Note: the PDK is modified. The flow below ran on IHP SG13G2 with a modified .lib file, in which the cells' delays, pin capacitances and power were randomly rescaled. The results are therefore not those of the original IHP SG13G2. The other PDK files (.lef, .gds, wire RC) are unchanged.

## src/rtl/mio_bus_arbiter_pkg.sv

```systemverilog
// ---------------------------------------------------------------------------
// mio_bus_arbiter_pkg
// Shared definitions for the MIO bus arbiter: FSM state encodings, owner
// encodings, the default abort read-data word and a grant-to-owner helper.
// No ports (package).
// ---------------------------------------------------------------------------
package mio_bus_arbiter_pkg;

  typedef enum logic [1:0] {
    ST_IDLE = 2'd0,
    ST_XFER = 2'd1,
    ST_DONE = 2'd2
  } state_e;

  localparam logic OWN_CPU = 1'b0;
  localparam logic OWN_DMA = 1'b1;

  localparam logic [31:0] ERR_DATA_DEFAULT = 32'hDEAD_BEEF;

  // Maps a one-hot grant vector {dma, cpu} to the owner encoding.
  function automatic logic grant_owner(input logic [1:0] grant);
    return (grant == 2'b10) ? OWN_DMA : OWN_CPU;
  endfunction

endpackage

```

## src/rtl/mio_bus_arbiter_rr_arb2.sv

```systemverilog
// ---------------------------------------------------------------------------
// mio_bus_arbiter_rr_arb2
// Combinational two-way round-robin pick. On a tie the requester that did
// not win last time is chosen.
// Ports:
//   req   [1:0] in   request vector, bit0 = CPU, bit1 = DMA
//   last        in   owner of the previous grant (OWN_CPU / OWN_DMA)
//   grant [1:0] out  one-hot grant, 2'b00 when nobody requests
// ---------------------------------------------------------------------------
module mio_bus_arbiter_rr_arb2
  import mio_bus_arbiter_pkg::*;
(
  input  logic [1:0] req,
  input  logic       last,
  output logic [1:0] grant
);

  // Round-robin selection between the two requesters.
  always_comb begin
    grant = 2'b00;
    case (req)
      2'b01:   grant = 2'b01;
      2'b10:   grant = 2'b10;
      2'b11:   grant = (last == OWN_DMA) ? 2'b01 : 2'b10;
      default: grant = 2'b00;
    endcase
  end

endmodule

```

## src/rtl/mio_bus_arbiter.sv

```systemverilog
// ---------------------------------------------------------------------------
// mio_bus_arbiter
// Shares one memory/IO slave port between the CPU controller and a DMA
// master. One transfer per grant, round-robin on ties, with a watchdog that
// aborts a slave transfer that never acknowledges.
// Ports:
//   clk, reset_n                     clock, async active-low reset
//   cpu_req/we/addr/wdata  in        CPU request, held until cpu_ready
//   cpu_rdata/cpu_ready    out       registered read data + 1-cycle pulse
//   dma_req/we/addr/wdata  in        DMA request, held until dma_ready
//   dma_rdata/dma_ready    out       registered read data + 1-cycle pulse
//   mem_req/we/addr/wdata  out       registered slave request, held to ack
//   mem_rdata/mem_ack      in        slave response, ack single cycle
//   owner                  out       0 = CPU, 1 = DMA (current/last grant)
//   timeout_err            out       sticky abort flag
//   err_clr                in        clears timeout_err
// ---------------------------------------------------------------------------
module mio_bus_arbiter
  import mio_bus_arbiter_pkg::*;
#(
  parameter int unsigned     AW       = 32,
  parameter int unsigned     DW       = 32,
  parameter int unsigned     TIMEOUT  = 15,
  parameter logic [DW-1:0]   ERR_DATA = DW'(ERR_DATA_DEFAULT)
) (
  input  logic          clk,
  input  logic          reset_n,
  input  logic          cpu_req,
  input  logic          cpu_we,
  input  logic [AW-1:0] cpu_addr,
  input  logic [DW-1:0] cpu_wdata,
  output logic [DW-1:0] cpu_rdata,
  output logic          cpu_ready,
  input  logic          dma_req,
  input  logic          dma_we,
  input  logic [AW-1:0] dma_addr,
  input  logic [DW-1:0] dma_wdata,
  output logic [DW-1:0] dma_rdata,
  output logic          dma_ready,
  output logic          mem_req,
  output logic          mem_we,
  output logic [AW-1:0] mem_addr,
  output logic [DW-1:0] mem_wdata,
  input  logic [DW-1:0] mem_rdata,
  input  logic          mem_ack,
  output logic          owner,
  output logic          timeout_err,
  input  logic          err_clr
);

  // Counter only needs to reach TIMEOUT-1.
  localparam int unsigned CW = (TIMEOUT > 2) ? $clog2(TIMEOUT) : 1;

  state_e          state_q,     state_d;
  logic            mem_req_q,   mem_req_d;
  logic            mem_we_q,    mem_we_d;
  logic [AW-1:0]   mem_addr_q,  mem_addr_d;
  logic [DW-1:0]   mem_wdata_q, mem_wdata_d;
  logic            owner_q,     owner_d;
  logic            last_q,      last_d;
  logic [CW-1:0]   count_q,     count_d;
  logic [DW-1:0]   cpu_rdata_q, cpu_rdata_d;
  logic [DW-1:0]   dma_rdata_q, dma_rdata_d;
  logic            cpu_ready_q, cpu_ready_d;
  logic            dma_ready_q, dma_ready_d;
  logic            err_q,       err_d;

  logic [1:0]      grant_s;
  logic [DW-1:0]   rsp_s;
  logic            err_set_s;
  logic            wd_hit_s;

  mio_bus_arbiter_rr_arb2 u_rr_arb2 (
    .req   ({dma_req, cpu_req}),
    .last  (last_q),
    .grant (grant_s)
  );

  // State and datapath registers; reset forces the port idle immediately.
  always_ff @(posedge clk or negedge reset_n) begin
    if (!reset_n) begin
      state_q     <= ST_IDLE;
      mem_req_q   <= 1'b0;
      mem_we_q    <= 1'b0;
      mem_addr_q  <= '0;
      mem_wdata_q <= '0;
      owner_q     <= OWN_CPU;
      last_q      <= OWN_DMA;
      count_q     <= '0;
      cpu_rdata_q <= '0;
      dma_rdata_q <= '0;
      cpu_ready_q <= 1'b0;
      dma_ready_q <= 1'b0;
      err_q       <= 1'b0;
    end else begin
      state_q     <= state_d;
      mem_req_q   <= mem_req_d;
      mem_we_q    <= mem_we_d;
      mem_addr_q  <= mem_addr_d;
      mem_wdata_q <= mem_wdata_d;
      owner_q     <= owner_d;
      last_q      <= last_d;
      count_q     <= count_d;
      cpu_rdata_q <= cpu_rdata_d;
      dma_rdata_q <= dma_rdata_d;
      cpu_ready_q <= cpu_ready_d;
      dma_ready_q <= dma_ready_d;
      err_q       <= err_d;
    end
  end

  // Next-state logic: grant in IDLE, wait for ack or watchdog in XFER,
  // DONE is the one-cycle bubble during which the ready pulse is visible.
  always_comb begin
    state_d     = state_q;
    mem_req_d   = mem_req_q;
    mem_we_d    = mem_we_q;
    mem_addr_d  = mem_addr_q;
    mem_wdata_d = mem_wdata_q;
    owner_d     = owner_q;
    last_d      = last_q;
    count_d     = count_q;
    cpu_rdata_d = cpu_rdata_q;
    dma_rdata_d = dma_rdata_q;
    cpu_ready_d = 1'b0;
    dma_ready_d = 1'b0;
    err_set_s   = 1'b0;
    rsp_s       = mem_rdata;
    wd_hit_s    = (count_q == CW'(TIMEOUT - 1));

    case (state_q)
      ST_IDLE: begin
        if (grant_s != 2'b00) begin
          owner_d = grant_owner(grant_s);
          last_d  = grant_owner(grant_s);
          if (grant_owner(grant_s) == OWN_DMA) begin
            mem_we_d    = dma_we;
            mem_addr_d  = dma_addr;
            mem_wdata_d = dma_wdata;
          end else begin
            mem_we_d    = cpu_we;
            mem_addr_d  = cpu_addr;
            mem_wdata_d = cpu_wdata;
          end
          mem_req_d = 1'b1;
          count_d   = '0;
          state_d   = ST_XFER;
        end else begin
          state_d = ST_IDLE;
        end
      end

      ST_XFER: begin
        count_d = count_q + CW'(1);
        // An ack in the watchdog's final cycle still counts as a completion.
        if (mem_ack) begin
          rsp_s = mem_rdata;
        end else begin
          rsp_s = ERR_DATA;
        end
        if (mem_ack || wd_hit_s) begin
          mem_req_d = 1'b0;
          err_set_s = ~mem_ack;
          state_d   = ST_DONE;
          if (owner_q == OWN_DMA) begin
            dma_rdata_d = rsp_s;
            dma_ready_d = 1'b1;
          end else begin
            cpu_rdata_d = rsp_s;
            cpu_ready_d = 1'b1;
          end
        end else begin
          state_d = ST_XFER;
        end
      end

      ST_DONE: begin
        state_d = ST_IDLE;
      end

      default: begin
        state_d   = ST_IDLE;
        mem_req_d = 1'b0;
      end
    endcase

    // A watchdog abort in the same cycle as err_clr leaves the flag set.
    if (err_set_s) begin
      err_d = 1'b1;
    end else if (err_clr) begin
      err_d = 1'b0;
    end else begin
      err_d = err_q;
    end
  end

  assign cpu_rdata   = cpu_rdata_q;
  assign cpu_ready   = cpu_ready_q;
  assign dma_rdata   = dma_rdata_q;
  assign dma_ready   = dma_ready_q;
  assign mem_req     = mem_req_q;
  assign mem_we      = mem_we_q;
  assign mem_addr    = mem_addr_q;
  assign mem_wdata   = mem_wdata_q;
  assign owner       = owner_q;
  assign timeout_err = err_q;

endmodule

```

## config.mk

```make
export PLATFORM = ihp-sg13g2
export DESIGN_NAME = mio_bus_arbiter
export DESIGN_NICKNAME = d
export VERILOG_FILES = /design/src/rtl/mio_bus_arbiter_pkg.sv /design/src/rtl/mio_bus_arbiter_rr_arb2.sv /design/src/rtl/mio_bus_arbiter.sv
export SDC_FILE = /design/constraint.sdc
export NUM_CORES = 1
export LEC_CHECK = 0
export BUFFER_PORTS_ARGS = -buffer_cell sg13g2_buf_2
export CORE_MARGIN = 22
export CORE_UTILIZATION = 32
export CTS_CLUSTER_SIZE = 7
export DETAILED_ROUTE_END_ITERATION = 8
export LIB_FILES = /design/modified/sg13g2_stdcell_typ_1p20V_25C.lib
export PLACE_DENSITY = 0.6
export SLEW_MARGIN = 30
export SYNTH_ARGS = -nofsm -noshare
export SYNTH_HDL_FRONTEND = slang
export SYNTH_SLANG_ARGS = --single-unit
```

## constraint.sdc

```tcl
create_clock -name clk -period 1.6 [get_ports clk]
set_input_delay 0.16 -clock clk [delete_from_list [all_inputs] [get_ports clk]]
set_output_delay 0.16 -clock clk [all_outputs]
set_load 0.02 [all_outputs]
```

## ihp-sg13g2_excerpts/config.mk

```make
# From ihp-sg13g2/config.mk (excerpt)
# A value set with ?= is a default, which the design's own settings replace.
export DONT_USE_CELLS += \
sg13g2_lgcp_1 \
sg13g2_sighold \
sg13g2_slgcp_1 \
sg13g2_dfrbp_2
export MIN_ROUTING_LAYER    ?= Metal2
export MAX_ROUTING_LAYER    ?= Metal5
```

## ihp-sg13g2_excerpts/tech.lef

```lef
# From ihp-sg13g2/lef/sg13g2_tech.lef (excerpt)
LAYER Metal2
  TYPE ROUTING ;
  DIRECTION VERTICAL ;
  PITCH 0.48 ;
  WIDTH 0.20 ;
END Metal2
LAYER Metal3
  TYPE ROUTING ;
  DIRECTION HORIZONTAL ;
  PITCH 0.42 ;
  WIDTH 0.20 ;
END Metal3
LAYER Metal4
  TYPE ROUTING ;
  DIRECTION VERTICAL ;
  PITCH 0.48 ;
  WIDTH 0.20 ;
END Metal4
LAYER Metal5
  TYPE ROUTING ;
  DIRECTION HORIZONTAL ;
  PITCH 0.42 ;
  WIDTH 0.20 ;
END Metal5
# From ihp-sg13g2/lef/sg13g2_stdcell.lef (excerpt)
SITE CoreSite
  CLASS CORE ;
  SIZE 0.48 BY 3.78 ;
END CoreSite
```

## ihp-sg13g2_excerpts/setRC.tcl

```tcl
# From ihp-sg13g2/setRC.tcl (excerpt)
# Resistance in kohm and capacitance in pF, per um of wire. Final timing uses extracted values instead.
set_layer_rc -layer Metal2 -resistance 2.53519E-03 -capacitance 1.69121E-04
set_layer_rc -layer Metal3 -resistance 1.54329E-03 -capacitance 1.82832E-04
set_layer_rc -layer Metal4 -resistance 6.31424E-04 -capacitance 1.66454E-04
set_layer_rc -layer Metal5 -resistance 6.84051E-04 -capacitance 8.57431E-05
set_wire_rc -signal -resistance 2.07259E-03 -capacitance 1.73072E-04
set_wire_rc -clock -resistance 2.48603E-03 -capacitance 1.44812E-04
```

## ihp-sg13g2_excerpts/modified/cells.lib

```liberty
/* Modified .lib (not the original IHP SG13G2 values) */
/* Excerpt of the modified library that the flow read. It holds, for a selection of cell families,
   the type with the most total area after synthesis of the first run. It also covers part of the
   worst setup path after layout of the first run. Some of that path's arcs have their delay table,
   with only the index points near the path's slews and loads. The other tables are samples, cut to
   their first index points. Everything else is left out. */
/* /design/modified/sg13g2_stdcell_typ_1p20V_25C.lib (modified) */
library (sg13g2_stdcell_typ_1p20V_25C) {
  delay_model : table_lookup;
  capacitive_load_unit (1,pf);
  leakage_power_unit : "1pW";
  time_unit : "1ns";
  voltage_unit : "1V";
  input_threshold_pct_fall : 50;
  input_threshold_pct_rise : 50;
  nom_voltage : 1.2;
  output_threshold_pct_fall : 50;
  output_threshold_pct_rise : 50;
  slew_lower_threshold_pct_fall : 20;
  slew_lower_threshold_pct_rise : 20;
  slew_upper_threshold_pct_fall : 80;
  slew_upper_threshold_pct_rise : 80;
  power_lut_template (POWER_7x7ds1) {
    variable_1 : input_transition_time;
    variable_2 : total_output_net_capacitance;
  }
  lu_table_template (TIMING_DELAY_7x7ds1) {
    variable_1 : input_net_transition;
    variable_2 : total_output_net_capacitance;
  }
  power_lut_template (passive_POWER_7x1ds1) {
    variable_1 : input_transition_time;
  }
  cell (sg13g2_a22oi_1) {
    area : 10.8486;
    cell_leakage_power : 113.869;
    pin (Y) {
      direction : "output";
      function : "!((A1*A2)+(B1*B2))";
      timing () {
        related_pin : "A1";
        timing_sense : negative_unate;
        timing_type : combinational;
        cell_rise (TIMING_DELAY_7x7ds1) {
          index_1 ("0.0186, 0.0966");
          index_2 ("0.001, 0.0234");
          values ( \
            "0.0324452, 0.11133", \
            "0.0492168, 0.131314" \
          );
        }
      }
      internal_power () {
        related_pin : "B2";
        rise_power (POWER_7x7ds1) {
          index_1 ("0.0186, 0.0966");
          index_2 ("0.001, 0.0234");
          values ( \
            "0.00194371, 0.00212725", \
            "0.0017448, 0.00195741" \
          );
        }
      }
    }
    pin (A1) {
      direction : "input";
      capacitance : 0.00387951;
      rise_capacitance : 0.00385071;
      fall_capacitance : 0.00390831;
    }
    pin (A2) {
      direction : "input";
      capacitance : 0.00386961;
      rise_capacitance : 0.00393383;
      fall_capacitance : 0.00380541;
    }
    pin (B1) {
      direction : "input";
      capacitance : 0.00379734;
      rise_capacitance : 0.00396881;
      fall_capacitance : 0.00362587;
    }
    pin (B2) {
      direction : "input";
      capacitance : 0.00376924;
      rise_capacitance : 0.00384849;
      fall_capacitance : 0.00369;
    }
  }
  cell (sg13g2_and2_1) {
    area : 9.072;
    cell_leakage_power : 78.4377;
    pin (X) {
      direction : "output";
      function : "(A*B)";
      timing () {
        related_pin : "A";
        timing_sense : positive_unate;
        timing_type : combinational;
        cell_rise (TIMING_DELAY_7x7ds1) {
          index_1 ("0.0186, 0.0966, 0.174");
          index_2 ("0.001, 0.0234");
          values ( \
            "0.0384525, 0.0783476", \
            "0.0571226, 0.0975821", \
            "0.0693744, 0.110313" \
          );
        }
      }
    }
    pin (A) {
      direction : "input";
      capacitance : 0.00353416;
      rise_capacitance : 0.00353667;
      fall_capacitance : 0.00353163;
    }
    pin (B) {
      direction : "input";
      capacitance : 0.00352521;
      rise_capacitance : 0.0035994;
      fall_capacitance : 0.00345101;
    }
  }
  cell (sg13g2_buf_1) {
    area : 7.2576;
    pin (X) {
      direction : "output";
      function : "A";
      timing () {
        related_pin : "A";
        timing_sense : positive_unate;
        timing_type : combinational;
        cell_fall (TIMING_DELAY_7x7ds1) {
          index_1 ("0.0186, 0.0966, 0.174, 0.3294, 0.6408");
          index_2 ("0.001, 0.0234, 0.039, 0.0648");
          values ( \
            "0.0342539, 0.0701292, 0.0928031, 0.130109", \
            "0.0555628, 0.0923884, 0.115105, 0.152441", \
            "0.0685237, 0.106252, 0.129039, 0.166475", \
            "0.0862713, 0.126483, 0.149209, 0.186686", \
            "0.109635, 0.154227, 0.176976, 0.214364" \
          );
        }
      }
    }
    pin (A) {
      direction : "input";
      capacitance : 0.00248973;
      rise_capacitance : 0.002522;
      fall_capacitance : 0.00245746;
    }
  }
  cell (sg13g2_buf_2) {
    area : 9.072;
    cell_leakage_power : 90.7725;
    pin (X) {
      direction : "output";
      function : "A";
    }
    pin (A) {
      direction : "input";
      capacitance : 0.00288119;
      rise_capacitance : 0.0029293;
      fall_capacitance : 0.00283307;
    }
  }
  cell (sg13g2_dfrbpq_1) {
    area : 48.9888;
    cell_leakage_power : 484.99;
    pin (Q) {
      direction : "output";
      function : "IQ";
      timing () {
        related_pin : "CLK";
        timing_sense : non_unate;
        timing_type : rising_edge;
        cell_fall (TIMING_DELAY_7x7ds1) {
          index_1 ("0.0186, 0.0966");
          index_2 ("0.0234, 0.039");
          values ( \
            "0.138018, 0.160862", \
            "0.162923, 0.185858" \
          );
        }
      }
    }
    pin (CLK) {
      direction : "input";
      capacitance : 0.00279738;
      rise_capacitance : 0.00299904;
      fall_capacitance : 0.0025621;
      internal_power () {
        rise_power (passive_POWER_7x1ds1) {
          index_1 ("0.0186, 0.0966, 0.174");
          values ( \
            "0.00894791, 0.00863501, 0.00865639" \
          );
        }
      }
    }
    pin (D) {
      direction : "input";
      capacitance : 0.00143382;
      rise_capacitance : 0.00142363;
      fall_capacitance : 0.00144402;
    }
    pin (RESET_B) {
      direction : "input";
      capacitance : 0.00513753;
      rise_capacitance : 0.00514756;
      fall_capacitance : 0.00512916;
    }
    ff (IQ,IQN) {
      clear : "RESET_B'";
      clocked_on : "CLK";
      next_state : "D";
    }
  }
  cell (sg13g2_inv_1) {
    area : 5.4432;
    cell_leakage_power : 36.5419;
    pin (Y) {
      direction : "output";
      function : "!(A)";
      timing () {
        related_pin : "A";
        timing_sense : negative_unate;
        timing_type : combinational;
        cell_rise (TIMING_DELAY_7x7ds1) {
          index_1 ("0.0186, 0.0966");
          index_2 ("0.001, 0.0234");
          values ( \
            "0.0115162, 0.0475423", \
            "0.0223067, 0.0713322" \
          );
        }
      }
    }
    pin (A) {
      direction : "input";
      capacitance : 0.00344094;
      rise_capacitance : 0.00350304;
      fall_capacitance : 0.00337885;
    }
  }
  cell (sg13g2_nand2_1) {
    area : 7.2576;
    cell_leakage_power : 77.9958;
    pin (Y) {
      direction : "output";
      function : "!(A*B)";
    }
    pin (A) {
      direction : "input";
      capacitance : 0.0034054;
      rise_capacitance : 0.00345462;
      fall_capacitance : 0.00335618;
    }
    pin (B) {
      direction : "input";
      capacitance : 0.00351418;
      rise_capacitance : 0.00365332;
      fall_capacitance : 0.00337504;
    }
  }
  cell (sg13g2_nand3_1) {
    area : 9.072;
    pin (Y) {
      direction : "output";
      function : "!(A*B*C)";
      timing () {
        related_pin : "B";
        timing_sense : negative_unate;
        timing_type : combinational;
        cell_fall (TIMING_DELAY_7x7ds1) {
          index_1 ("0.0966, 0.174, 0.3294");
          index_2 ("0.001, 0.0234, 0.039");
          values ( \
            "0.0753359, 0.211912, 0.300708", \
            "0.0916151, 0.24188, 0.332227", \
            "0.113565, 0.293101, 0.390462" \
          );
        }
      }
    }
    pin (A) {
      direction : "input";
      capacitance : 0.00339813;
      rise_capacitance : 0.00344057;
      fall_capacitance : 0.00335568;
    }
    pin (B) {
      direction : "input";
      capacitance : 0.0035512;
      rise_capacitance : 0.00367559;
      fall_capacitance : 0.0034268;
    }
    pin (C) {
      direction : "input";
      capacitance : 0.00351542;
      rise_capacitance : 0.00365829;
      fall_capacitance : 0.00337255;
    }
  }
  cell (sg13g2_nor2_1) {
    area : 7.2576;
    cell_leakage_power : 67.9973;
    pin (Y) {
      direction : "output";
      function : "!(A+B)";
      timing () {
        related_pin : "B";
        timing_sense : negative_unate;
        timing_type : combinational;
        cell_rise (TIMING_DELAY_7x7ds1) {
          index_1 ("0.0186, 0.0966");
          index_2 ("0.001, 0.0234");
          values ( \
            "0.0269372, 0.127592", \
            "0.0443219, 0.154423" \
          );
        }
      }
    }
    pin (A) {
      direction : "input";
      capacitance : 0.00407451;
      rise_capacitance : 0.00403632;
      fall_capacitance : 0.0041127;
    }
    pin (B) {
      direction : "input";
      capacitance : 0.00391154;
      rise_capacitance : 0.00401031;
      fall_capacitance : 0.00381276;
    }
  }
  cell (sg13g2_o21ai_1) {
    area : 9.072;
    cell_leakage_power : 102.578;
    pin (Y) {
      direction : "output";
      function : "!((A1+A2)*B1)";
      timing () {
        related_pin : "A2";
        timing_sense : negative_unate;
        timing_type : combinational;
        cell_rise (TIMING_DELAY_7x7ds1) {
          index_1 ("0.0186, 0.0966");
          index_2 ("0.001, 0.0234");
          values ( \
            "0.0391841, 0.144964", \
            "0.0588913, 0.168835" \
          );
        }
      }
      internal_power () {
        related_pin : "B1";
        rise_power (POWER_7x7ds1) {
          index_1 ("0.0186, 0.0966, 0.174");
          index_2 ("0.001, 0.0234");
          values ( \
            "0.00119104, 0.00155222", \
            "0.00108318, 0.00138622", \
            "0.00118746, 0.00128449" \
          );
        }
      }
    }
    pin (A1) {
      direction : "input";
      capacitance : 0.00320297;
      rise_capacitance : 0.00329097;
      fall_capacitance : 0.00311497;
    }
    pin (A2) {
      direction : "input";
      capacitance : 0.00317357;
      rise_capacitance : 0.00335116;
      fall_capacitance : 0.00299598;
    }
    pin (B1) {
      direction : "input";
      capacitance : 0.00304915;
      rise_capacitance : 0.00313464;
      fall_capacitance : 0.00296366;
    }
  }
  cell (sg13g2_xor2_1) {
    area : 14.5152;
    cell_leakage_power : 168.183;
    pin (X) {
      direction : "output";
      function : "(A^B)";
      timing () {
        related_pin : "A";
        timing_sense : non_unate;
        timing_type : combinational;
        cell_rise (TIMING_DELAY_7x7ds1) {
          index_1 ("0.0186, 0.0966, 0.174");
          index_2 ("0.001, 0.0234");
          values ( \
            "0.0375848, 0.122027", \
            "0.0558973, 0.143211", \
            "0.067104, 0.161043" \
          );
        }
      }
    }
    pin (A) {
      direction : "input";
      capacitance : 0.00574527;
      rise_capacitance : 0.00581365;
      fall_capacitance : 0.00567688;
    }
    pin (B) {
      direction : "input";
      capacitance : 0.00513561;
      rise_capacitance : 0.00521677;
      fall_capacitance : 0.00505445;
    }
  }
}
```

# results with the modified .lib
* The excerpt's cells in the synthesized netlist of the first run
** Cells by type
- dfrbpq_1 :: count 141, area 6907.4 um^2
- a22oi_1 :: count 113, area 1225.9 um^2
- o21ai_1 :: count 74, area 671.3 um^2
- inv_1 :: count 119, area 647.7 um^2
- nor2_1 :: count 43, area 312.1 um^2
- buf_2 :: count 20, area 181.4 um^2
- buf_1 :: count 21, area 152.4 um^2
- nand2_1 :: count 12, area 87.1 um^2
- nand3_1 :: count 3, area 27.2 um^2
- and2_1 :: count 2, area 18.1 um^2
- xor2_1 :: count 1, area 14.5 um^2
- types not in the excerpt (12) :: count 36, area 417.3 um^2
- all cells :: count 585, area 10662.6 um^2

* Worst setup path after layout of the first run, arc by arc
With extracted wires. A load is pins plus wire; the timer also models wire resistance, so a delay can differ from the table's value at that load.
** Start of the path
- Kind :: reg-to-reg
- Clock arrival at the launching flip-flop :: 0.2291 ns
** Arc by arc
- dfrbpq_1 :: arc CLK -> Q, edges rise -> fall, input wire delay 0.0000 ns, input slew 0.0148 ns, load 0.0346 pF, arc delay 0.1531 ns, arrival at the output 0.3822 ns
- nor2_1 :: arc B -> Y, edges fall -> rise, input wire delay 0.0001 ns, input slew 0.0735 ns, load 0.0194 pF, arc delay 0.1272 ns, arrival at the output 0.5095 ns
- nand3_1 :: arc B -> Y, edges rise -> fall, input wire delay 0.0002 ns, input slew 0.1348 ns, load 0.0377 pF, arc delay 0.3085 ns, arrival at the output 0.8182 ns
- buf_1 :: arc A -> X, edges fall -> fall, input wire delay 0.0009 ns, input slew 0.3096 ns, load 0.0359 pF, arc delay 0.1419 ns, arrival at the output 0.9610 ns
- buf_1 :: arc A -> X, edges fall -> fall, input wire delay 0.0004 ns, input slew 0.0772 ns, load 0.0386 pF, arc delay 0.1083 ns, arrival at the output 1.0698 ns
- o21ai_1 :: arc A2 -> Y, edges fall -> rise, input wire delay 0.0011 ns, input slew 0.0813 ns, load 0.0052 pF, arc delay 0.0754 ns, arrival at the output 1.1463 ns
** At the end point
- Arrival :: 1.1463 ns
- Data required time :: 1.7464 ns
- Path slack :: 0.6001 ns

# results with the modified .lib
==> results of run 1 <==
## worst max-delay path, stage by stage (launching register included)
cell	delay [ns]
dfrbpq_1	0.15
nor2_1	0.13
nand3_1	0.31
buf_1	0.14
buf_1	0.11
o21ai_1	0.08
## stage by stage
step | power, mW | utilization | area, um2 | setup WS [ns]
CTS | 15.3 | 0.460 | 15200 | 0.548
floorplan | 8.38 | - | 10700 | 0.871
finish | 15.2 | 0.460 | 15200 | 0.600
detailed placement | 10.6 | 0.411 | 13600 | 0.552
global placement | 10.5 | 0.411 | 13600 | 0.587
global route | 16.0 | 0.460 | 15200 | 0.463
## final timing paths
kind,end,start
min in group asynchronous,mem_addr[28]$_DFFE_PN0P_,reset_n
worst min-delay path,mem_wdata[17]$_DFFE_PN0P_,cpu_wdata[17]
worst min register to register,cpu_rdata[0]$_DFFE_PN0P_,cpu_rdata[0]$_DFFE_PN0P_
max in group asynchronous,cpu_rdata[10]$_DFFE_PN0P_,reset_n
worst max register to register,mem_addr[9]$_DFFE_PN0P_,state_q[1]$_DFF_PN0_
worst max-delay path,mem_addr[9]$_DFFE_PN0P_,state_q[1]$_DFF_PN0_
## power by group through the flow
stage | Combinational [mW] | Sequential (mW) | Clock [mW]
2_1_floorplan | 1.43 | 6.96 | 0
3_3_place_gp | 4.26 | 6.27 | 0
3_5_place_dp | 4.30 | 6.26 | 0
4_1_cts | 4.30 | 6.26 | 4.76
5_1_grt | 4.64 | 6.39 | 4.94
6_report | 4.25 | 6.25 | 4.70
## flip-flops by register name (all words and copies together) (netlist names)
signal,count
timeout_err,1
count_q,4
cpu_ready,1
mem_wdata,32
dma_ready,1
dma_rdata,32
state_q,2
mem_addr,32
mem_req,1
cpu_rdata,32
mem_we,1
owner,1
last_q,1
## logic make-up after synthesis
family                    after synthesis  synth area share
AOI/OAI and AO/OA                     206             0.200
and+or+nand+nor                        76            0.0572
buffers and inverters                 161            0.0934
DFF                                   141             0.648
xor gates and xnor gates                1           0.00136
## layout make-up
cell class / count / area, um2
timing repair buffer: 374 / 3280
inverter: 119 / 648
clock buffer: 62 / 1620
multi-input combinational: 283 / 2760
sequential: 141 / 6910
fill: 1986 / 17900
## layer usage
metal,wire length (um),vias up,global-route usage
Metal1,-,2864,-
Metal3,15600,59,0.140
Metal5,0,-,0
Metal4,410,0,0
Metal2,15000,2593,0.180
## layout by cell type, fill, tap and decap left out, drive strengths merged, types with 3 or more instances in the layout
master,synthesis,routed
a21o,18,18
buf,42,436
a22oi,113,113
dfrbpq,141,141
inv,119,119
nand3,3,3
o21ai,74,74
nor2,44,44
nand2b,5,5
nor2b,4,4
nand2,14,14
==> results by group, run 1 <==
Setup path
  • Critical Path End Type: flip-flop
  • Worst R2R Path Depth: 5
  • Worst EP required: 1.75 ns
  • Crit-path max FO: 8
  • Startpoint Class: flip-flop
  • Arr. time, crit path: 1.15 ns
  • Reg2reg setup slack: roughly 0.6 ns
  • Critical path class: reg2reg

Global routing
  • Vias in the first global route: ~6000
  • Largest net degree at the start of global routing: 17
  • GR Util All Layers: 0.0789
  • Global-route wire length before repair: between 40 and 50 mm
  • Initial antenna violation count: 0
  • GRT overflow: 0

Floorplanning
  • Num tapcells: 0
  • Starting Density: 0.322
  • Die height: 227 um
  • Core area: 33100 um2
  • Die Area: 51300 um2
  • # rows: 48
  • I/O pins: 302
  • DIE WIDTH: 227 um

Logic synthesis
  • Area share of the largest cell type after synthesis: 0.648
  • Sequential-to-total area share from yosys stat: 0.648
  • Syn nets: 753
  • Mapped Avg Cell Area: ~18 um2
  • #FFs+latches synth: 141
  • Synthesized area: 10700 um2
  • Most used flip-flop cell after synthesis: dfrbpq_1
  • Top post-synthesis cells by area: dfrbpq_1, a22oi_1, o21ai_1
  • Cells after Synth: slightly below 600
  • Leading area contributor after synthesis: dfrbpq_1
  • Commonest cells in the netlist: dfrbpq_1, inv_1, a22oi_1, o21ai_1, nor2_1
  • Synth unique cells: 23
  • Most frequent cell after synthesis: dfrbpq_1
  • Syn. warnings: 1

STA
  • Max transition margin: 0.877
  • Pins over their fanout limit: 1
  • Period utilization: 0.625
  • RSZ-0062 raised after global routing: false
  • FMAX: approximately 1000 MHz
  • # setup viols final: 0
  • Min cycle time layout: 1.00 ns
  • Pins Over Slew Limit: 0
  • Worst Skew: 0.00562 ns
  • Final Hold Slack: 0.0325 ns
  • Post-route setup TNS: 0 ns
  • Final Hold Fails: 0
  • Worst slew pin tran: approximately 0.31 ns

Layout
  • Layout Nets: 1136
  • Area delta synth->final: 42.7%
  • Share of cells above drive strength 1: 0.380
  • Antenna fix cells: 0
  • Post-Layout Cell Count: 979

Detailed routing
  • Drt via density: ~5.6
  • Total Wirelength: between 30 and 40 mm
  • DRC viols: 0
  • WL per Instance: around 32 um
  • Initial DRC count: 228
  • 1st-pass router iterations: 4
  • Post-route ant nets: 0
  • Via Count: approximately 5500

CTS
  • Worst skew pair latency: about 0.23 ns
  • CTS tree: built
  • CTS root buf: buf_8
  • TritonCTS buffer count: 49
  • CTS max path bufs: 3
  • Setup Fix Bufs, Post-CTS: 0
  • Clock-pin slew on the worst setup and hold paths: 0.02 ns
  • Resize count post-CTS: 0
  • CTS Hold Bufs: 0
  • H-tree depth: 5
  • Clock Sinks: 141

Placement
  • Number of buffers added on ports: 301
  • DP Cell Count: about 920
  • GP Congestion: 0.627
  • Post-DP HPWL: 24.8 mm

Hold path
  • Hold-critical path depth: 3
  • Worst Hold Class: in2reg

Outcome
  • Status: finished with violations
  • Violated checks: fanout limit

Power and ir drop
  • Sequential fraction of design power: 0.411
  • NetSw: 4.62 mW
  • Sw frac: 0.304
  • Peak supply drop: about 9600 uV
  • Combinational share of power: 0.279
  • Internal power: between 10 and 15 mW
  • Pleak: 706 nW
  • Cell Pwr Density: 999 nW/um2
  • Clock power frac: 0.309

Flow run
  • Max Cap Violations: 0
Power figures use the tool's default switching activity.
==> run 2: changes to the inputs <==
--- a/config.mk
+++ b/config.mk
@@ -11,7 +11,7 @@
 export CTS_CLUSTER_SIZE = 7
 export DETAILED_ROUTE_END_ITERATION = 8
 export LIB_FILES = /design/modified/sg13g2_stdcell_typ_1p20V_25C.lib
-export PLACE_DENSITY = 0.6
+export PLACE_DENSITY = 0.62
 export SLEW_MARGIN = 30
 export SYNTH_ARGS = -nofsm -noshare
 export SYNTH_HDL_FRONTEND = slang
==> constraint.sdc (replaced) <==
create_clock -name clk -period 0.9 [get_ports clk]
set_input_delay 0.09 -clock clk [delete_from_list [all_inputs] [get_ports clk]]
set_output_delay 0.09 -clock clk [all_outputs]
set_load 0.02 [all_outputs]
# results with the modified .lib
==> run 2 against run 1 <==
  * The run still ends with fanout limit unresolved
  * Cell count up 19%
  * Maximum frequency up 27%
  * Sequential share of layout area down 7.2 points
  * Setup slack worse by 0.49 ns
  * Routed wire length up 15%
  * Power up 84%
  * Clock skew down 0.0015 ns
  * Via count up 18%
  * Critical path depth up 1
  * First-iteration DRC count up 98%
  * Final area up 19%
  * Global-route usage up 1.3 points
  * Highest routed layer is now Metal5
==> results by group, run 2 (synthesis gave the netlist of run 1 again) <==
Outcome
  • Status: finished with violations (unchanged)
  • Violated checks: fanout limit (unchanged)

Detailed routing
  • WL per Instance: 30.7 um (was 31.7 um)
  • DRC viols: 0 (unchanged)
  • Drt via density: 5.59 (was 5.63)
  • 1st-pass router iterations: 5 (was 4)
  • Total Wirelength: 35.7 mm (was 31.0 mm)
  • Via Count: 6504 (was 5516)
  • Post-route ant nets: 0 (unchanged)
  • Initial DRC count: 452 (was 228)

STA
  • Pins Over Slew Limit: 0 (unchanged)
  • Final WS setup: 0.111 ns (was 0.600 ns)
  • Final Hold Slack: 0.0398 ns (was 0.0325 ns)
  • RSZ-0062 raised after global routing: false (unchanged)
  • Post-route setup TNS: 0 ns (unchanged)
  • Worst slew pin tran: 0.161 ns (was 0.310 ns)
  • Min cycle time layout: 0.789 ns (was 1.00 ns)
  • # setup viols final: 0 (unchanged)
  • Period utilization: 0.877 (was 0.625)
  • Worst Skew: 0.00409 ns (was 0.00562 ns)
  • Max transition margin: 0.936 (was 0.877)
  • FMAX: 1270 MHz (was 1000 MHz)
  • Final Hold Fails: 0 (unchanged)
  • Pins over their fanout limit: 1 (unchanged)

Setup path
  • Arr. time, crit path: 0.94 ns (was 1.15 ns)
  • Worst EP required: 1.05 ns (was 1.75 ns)
  • Slowest CP cell: nand3_1 (unchanged)
  • Top delay family on crit path: simple AND/OR/NAND/NOR gates (unchanged)
  • Critical path, cell by cell: nor2_1 > nand3_1 > buf_8 > buf_4 > buf_1 > o21ai_1 (was nor2_1 > nand3_1 > buf_1 > buf_1 > o21ai_1)
  • Startpoint Class: flip-flop (unchanged)
  • Critical Path End Type: flip-flop (unchanged)
  • Critical path class: reg2reg (unchanged)
  • Crit-path max FO: 8 (unchanged)
  • Worst path max stage delay: 0.16 ns (was 0.31 ns)
  • CP Depth: 6 (was 5)
  • Worst R2R Path Depth: 6 (was 5)
  • Critical path buffer and inverter count: 3 (was 2)

CTS
  • TritonCTS buffer count: 49 (unchanged)
  • Clock-pin slew on the worst setup and hold paths: 0.02 ns (about the same)
  • CTS root buf: buf_8 (unchanged)
  • Setup Fix Bufs, Post-CTS: 0 (unchanged)
  • Resize count post-CTS: 0 (unchanged)
  • H-tree depth: 5 (unchanged)
  • Worst skew pair latency: 0.23 ns (about the same)
  • CTS tree: built (unchanged)
  • Clock Sinks: 141 (unchanged)
  • CTS max path bufs: 3 (unchanged)

Floorplanning
  • Core area: 33100 um2 (unchanged)
  • I/O pins: 302 (unchanged)
  • DIE WIDTH: 227 um (unchanged)
  • # rows: 48 (unchanged)
  • Die height: 227 um (unchanged)
  • Die Area: 51300 um2 (unchanged)
  • Num tapcells: 0 (unchanged)
  • Starting Density: 0.322 (unchanged)

Hold path
  • Worst Hold Class: in2reg (unchanged)
  • Hold-critical path depth: 4 (was 3)

Power and ir drop
  • Peak supply drop: 18800 uV (was 9650 uV)
  • Cell Pwr Density: 1550 nW/um2 (was 999 nW/um2)
  • Final Power: 28.0 mW (was 15.2 mW)
  • Pleak: 649 nW (was 706 nW)

Global routing
  • Global-route wire length before repair: 52.2 mm (was 44.8 mm)
  • Initial antenna violation count: 0 (unchanged)
  • GRT overflow: 0 (unchanged)
  • GR Util All Layers: 0.0916 (was 0.0789)
  • Vias in the first global route: 6828 (was 6059)
  • Largest net degree at the start of global routing: 17 (unchanged)

Placement
  • Pre-CTS setup slack: 0.121 ns (was 0.552 ns)
  • Number of buffers added on ports: 301 (unchanged)
  • Placement Cell Area: 13900 um2 (was 13600 um2)
  • Post-DP HPWL: 25.1 mm (was 24.8 mm)
  • GP Congestion: 0.629 (was 0.627)
  • DP Cell Count: 946 (was 917)

Layout
  • Area delta synth->final: 69.6% (was 42.7%)
  • Final Core Density: 0.546 (was 0.460)
  • Leading cell type in the layout, fill and taps excluded: buf_2 (unchanged)
  • Post-Layout Cell Count: 1163 (was 979)
  • Commonest non-fill, non-tap cells in the layout: buf_2, dlygate4sd3_1, dfrbpq_1, inv_1, a22oi_1 (was buf_2, dfrbpq_1, inv_1, a22oi_1, o21ai_1)
  • Finished Cell Area: 18100 um2 (was 15200 um2)
  • Share of cells above drive strength 1: 0.340 (was 0.380)
  • Antenna fix cells: 0 (unchanged)
  • Layout Nets: 1320 (was 1136)

Flow run
  • Max Cap Violations: 0 (unchanged)
## run 2: per-layer routing
layer,routed length [um],part of all wire,GRT usage,vias to the layer above
Metal1,-,-,-,3237
Metal4,1710,0.048,0.00361,6
Metal2,17500,0.49,0.223,3028
Metal3,16400,0.46,0.148,233
Metal5,20,0.00056,0,-
## run 2: worst register-to-register path, stage delays in order (launching register included)
cell and delay, ns:
dfrbpq_1 0.15, nor2_1 0.12, nand3_1 0.16, buf_8 0.08
buf_4 0.06, buf_1 0.07, o21ai_1 0.07
## run 2: layout make-up
class | instances | area [um2]
Clock buffer | 62 | 1620
Fill cell | 1703 | 15000
Inverter | 119 | 648
Multi-Input combinational cell | 283 | 2760
Sequential cell | 141 | 6910
Timing Repair Buffer | 558 | 6150
## run 2: repair_timing
action                                 4_1_cts  5_1_grt
setup endpoints to repair                    0        0
hold buffers                               155        0
endpoints found under the hold margin      112        0
## run 2: report_power, final
part | internal (mW) | switching (mW) | total, mW
registers | 10.0 | 1.15 | 11.1
clock network | 6.02 | 2.39 | 8.41
logic | 3.44 | 5.01 | 8.45
## run 2: worst paths after layout
check / end / start / slack (ns)
max in group asynchronous: mem_addr[3]$_DFFE_PN0P_ / reset_n / 0.60
hold / removal: cpu_rdata[8]$_DFFE_PN0P_ / mem_rdata[8] / 0.04
hold reg to reg: cpu_rdata[15]$_DFFE_PN0P_ / cpu_rdata[15]$_DFFE_PN0P_ / 0.18
setup / recovery: mem_addr[2]$_DFFE_PN0P_ / state_q[1]$_DFF_PN0_ / 0.11
setup reg to reg: mem_addr[2]$_DFFE_PN0P_ / state_q[1]$_DFF_PN0_ / 0.11
min in group asynchronous: cpu_rdata[21]$_DFFE_PN0P_ / reset_n / 0.07
==> run 3: changes to the inputs <==
--- a/config.mk
+++ b/config.mk
@@ -5,13 +5,15 @@
 export SDC_FILE = /design/constraint.sdc
 export NUM_CORES = 1
 export LEC_CHECK = 0
+export ABC_AREA = 1
 export BUFFER_PORTS_ARGS = -buffer_cell sg13g2_buf_2
 export CORE_MARGIN = 22
 export CORE_UTILIZATION = 32
 export CTS_CLUSTER_SIZE = 7
 export DETAILED_ROUTE_END_ITERATION = 8
+export HOLD_SLACK_MARGIN = 0.03
 export LIB_FILES = /design/modified/sg13g2_stdcell_typ_1p20V_25C.lib
-export PLACE_DENSITY = 0.62
+export PLACE_DENSITY_LB_ADDON = 0.12
 export SLEW_MARGIN = 30
 export SYNTH_ARGS = -nofsm -noshare
 export SYNTH_HDL_FRONTEND = slang
# results with the modified .lib
==> run 3 against run 2 <==
  * The run still ends with fanout limit unresolved
  * Die area increased by 6.5%
  * Core utilization decreased by 1.6 points
  * Power increased by 2.0%
  * Clock skew increased by 0.015 ns
  * Maximum frequency decreased by 9.7%
  * Highest routed layer is now Metal4
==> results by group, run 3 <==
Outcome
  • Status: finished with violations (unchanged)
  • Violated checks: fanout limit (unchanged)

Detailed routing
  • Drt via density: 5.32 (was 5.59)
  • DRC viols: 0 (unchanged)
  • Initial DRC count: 350 (was 452)
  • Post-route ant nets: 0 (unchanged)
  • Wl on Metal2: 20.1 mm (was 17.5 mm)
  • Metal4 wire len: 460 um (was 1.71 mm)
  • DR WL Metal3: 14.7 mm (was 16.4 mm)
  • WL per Instance: 28.2 um (was 30.7 um)
  • 1st-pass router iterations: 4 (was 5)
  • Via Count: 6661 (was 6504)
  • Total Wirelength: 35.3 mm (was 35.7 mm)

Power and ir drop
  • Peak supply drop: 39900 uV (was 18800 uV)
  • Final Power: 28.6 mW (was 28.0 mW)
  • Cell Pwr Density: 1500 nW/um2 (was 1550 nW/um2)
  • Pleak: 708 nW (was 649 nW)

Placement
  • Number of buffers added on ports: 301 (unchanged)
  • GP Congestion: 0.576 (was 0.629)
  • Placement Cell Area: 14800 um2 (was 13900 um2)
  • Post-DP HPWL: 26.7 mm (was 25.1 mm)

Setup path
  • Worst path max stage delay: 0.25 ns (was 0.16 ns)
  • Critical path class: reg2reg (unchanged)
  • Critical R2R Capture: mem_addr[11]$_DFFE_PN0P_ (was mem_addr[2]$_DFFE_PN0P_)
  • CP startpoint: last_q$_DFFE_PN1P_ (was state_q[1]$_DFF_PN0_)
  • CP Capture Point: mem_addr[11]$_DFFE_PN0P_ (was mem_addr[2]$_DFFE_PN0P_)
  • Worst r2r src: last_q$_DFFE_PN1P_ (was state_q[1]$_DFF_PN0_)
  • Reg2reg setup slack: 0.03 ns (was 0.11 ns)
  • Critical path, cell by cell: inv_1 > a21oi_1 > buf_8 > buf_4 > buf_1 > a21oi_1 > dlygate4sd3_1 > o21ai_1 (was nor2_1 > nand3_1 > buf_8 > buf_4 > buf_1 > o21ai_1)
  • Worst R2R Path Depth: 8 (was 6)
  • Crit path top cell by count: a21oi_1
  • Critical Path End Type: flip-flop (unchanged)
  • Crit-path max FO: 8 (unchanged)
  • Slowest CP cell: dlygate4sd3_1 (was nand3_1)
  • Arr. time, crit path: 1.04 ns (was 0.94 ns)
  • Worst EP required: 1.06 ns (was 1.05 ns)
  • Startpoint Class: flip-flop (unchanged)

Logic synthesis
  • Most used flip-flop cell after synthesis: dfrbpq_1 (unchanged)
  • Mapped Avg Cell Area: 17.5 um2 (was 18.2 um2)
  • Sequential-to-total area share from yosys stat: 0.599 (was 0.648)
  • Synthesized area: 11500 um2 (was 10700 um2)
  • Area share of the largest cell type after synthesis: 0.599 (was 0.648)
  • Syn nets: 827 (was 753)
  • Top post-synthesis cells by area: dfrbpq_1, a21oi_1, o21ai_1 (was dfrbpq_1, a22oi_1, o21ai_1)
  • #FFs+latches synth: 141 (unchanged)
  • Commonest cells in the netlist: a21oi_1, dfrbpq_1, nand2_1, o21ai_1, nor2b_1 (was dfrbpq_1, inv_1, a22oi_1, o21ai_1, nor2_1)
  • Synth unique cells: 19 (was 23)
  • Syn. warnings: 1 (unchanged)
  • Most frequent cell after synthesis: a21oi_1 (was dfrbpq_1)
  • Leading area contributor after synthesis: dfrbpq_1 (unchanged)
  • Cells after Synth: 659 (was 585)

STA
  • FMAX: 1140 MHz (was 1270 MHz)
  • Final Hold Slack: 0.0500 ns (was 0.0398 ns)
  • Max transition margin: 0.936 (about the same)
  • Worst slew pin tran: 0.160 ns (was 0.161 ns)
  • Worst Skew: 0.0190 ns (was 0.00409 ns)
  • Final Hold Fails: 0 (unchanged)
  • # setup viols final: 0 (unchanged)
  • Post-route setup TNS: 0 ns (unchanged)
  • Min cycle time layout: 0.875 ns (was 0.789 ns)
  • Period utilization: 0.972 (was 0.877)
  • Pins Over Slew Limit: 0 (unchanged)
  • Pins over their fanout limit: 1 (unchanged)
  • RSZ-0062 raised after global routing: true (was false)

CTS
  • Clock-pin slew on the worst setup and hold paths: 0.02 ns (about the same)
  • CTS max path bufs: 3 (unchanged)
  • Worst skew pair latency: 0.25 ns (was 0.23 ns)
  • CTS tree: built (unchanged)
  • TritonCTS buffer count: 49 (unchanged)
  • Clock Sinks: 141 (unchanged)
  • CTS root buf: buf_8 (unchanged)
  • H-tree depth: 5 (unchanged)
  • Setup Fix Bufs, Post-CTS: 0 (unchanged)

Layout
  • Layout Nets: 1409 (was 1320)
  • Finished Cell Area: 19000 um2 (was 18100 um2)
  • Final Core Density: 0.531 (was 0.546)
  • Commonest non-fill, non-tap cells in the layout: buf_2, a21oi_1, dlygate4sd3_1, dfrbpq_1, buf_1 (was buf_2, dlygate4sd3_1, dfrbpq_1, inv_1, a22oi_1)
  • Leading cell type in the layout, fill and taps excluded: buf_2 (unchanged)
  • Area delta synth->final: 65.0% (was 69.6%)
  • Share of cells above drive strength 1: 0.331 (was 0.340)
  • Antenna fix cells: 0 (unchanged)

Floorplanning
  • Num tapcells: 0 (unchanged)
  • I/O pins: 302 (unchanged)
  • Die height: 234 um (was 227 um)
  • Starting Density: 0.322 (about the same)
  • # rows: 50 (was 48)
  • Die Area: 54700 um2 (was 51300 um2)
  • Core area: 35800 um2 (was 33100 um2)
  • DIE WIDTH: 234 um (was 227 um)

Hold path
  • Worst Hold Class: in2reg (unchanged)

Global routing
  • Global-route wire length before repair: 52.5 mm (was 52.2 mm)
  • Initial antenna violation count: 0 (unchanged)
  • Largest net degree at the start of global routing: 17 (unchanged)
  • GR Util All Layers: 0.0859 (was 0.0916)
  • Vias in the first global route: 7024 (was 6828)
  • GRT overflow: 0 (unchanged)

Flow run
  • Max Cap Violations: 0 (unchanged)
run 3: repair_timing:
action                     CTS  global route
setup endpoints to repair    0            18
hold buffers               153             5
hold endpoints to repair   130             5
gates resized for setup      0            10
run 3: per-stage QoR:
| step | cells | setup slack [ns] |
|---|---|---|
| finish | 1252 | 0.0255 |
| global route | 1252 | -0.00291 |
| CTS | 1247 | 0.0114 |
| detailed placement | 1032 | 0.152 |
| global placement | 1032 | 0.164 |
| floorplan | 659 | 0.217 |
run 3: final cells by class:
cell class	count	area, um2
inverters	15	94.3
clock buffers	62	1620
repair buffers	583	6450
flip-flops and latches	141	6910
fillers	1990	16800
multi-input cells	451	3940
run 3: worst min-delay path by stage:
stage,startpoint,to,slack [ns],cells after the start
finish,mem_ack,state_q[0]$_DFF_PN0_,0.05,4
global route,reset_n,cpu_rdata[9]$_DFFE_PN0P_,0.03,2
CTS,cpu_wdata[28],mem_wdata[28]$_DFFE_PN0P_,0.03,4
detailed placement,cpu_rdata[8]$_DFFE_PN0P_,cpu_rdata[8]$_DFFE_PN0P_,0.17,2
global placement,dma_rdata[17]$_DFFE_PN0P_,dma_rdata[17]$_DFFE_PN0P_,0.17,2
floorplan,reset_n,count_q[0]$_DFFE_PN0P_,0.15,0
run 3: logic make-up (layout without fill, tap and decap cells):
logic type             count (synthesis)  count (layout)  synth area share
AOI/OAI and AO/OA                    272             272             0.215
and+or+nand+nor                      179             179             0.126
DFF                                  141             141             0.599
buffers and inverters                 67             660            0.0594
run 3: power breakdown:
group / total (mW) / switching [mW] / internal, mW
combinational: 9.12 / 5.36 / 3.76
sequential: 11.1 / 1.09 / 9.98
clock: 8.40 / 2.38 / 6.02
total: 28.6 / 8.83 / 19.8
run 3: critical path: cells and delay by family (launching register included):
kind,cells,cell delay [ns]
AO/OA/AOI/OAI,3,0.17
buffers and inverters,5,0.51
flip-flops,1,0.12
run 3: per-layer routing:
metal | GRT usage | part of all wire
Metal2 | 0.226 | 0.57
Metal3 | 0.128 | 0.42
Metal4 | 0.000724 | 0.013
Metal5 | 0 | 0
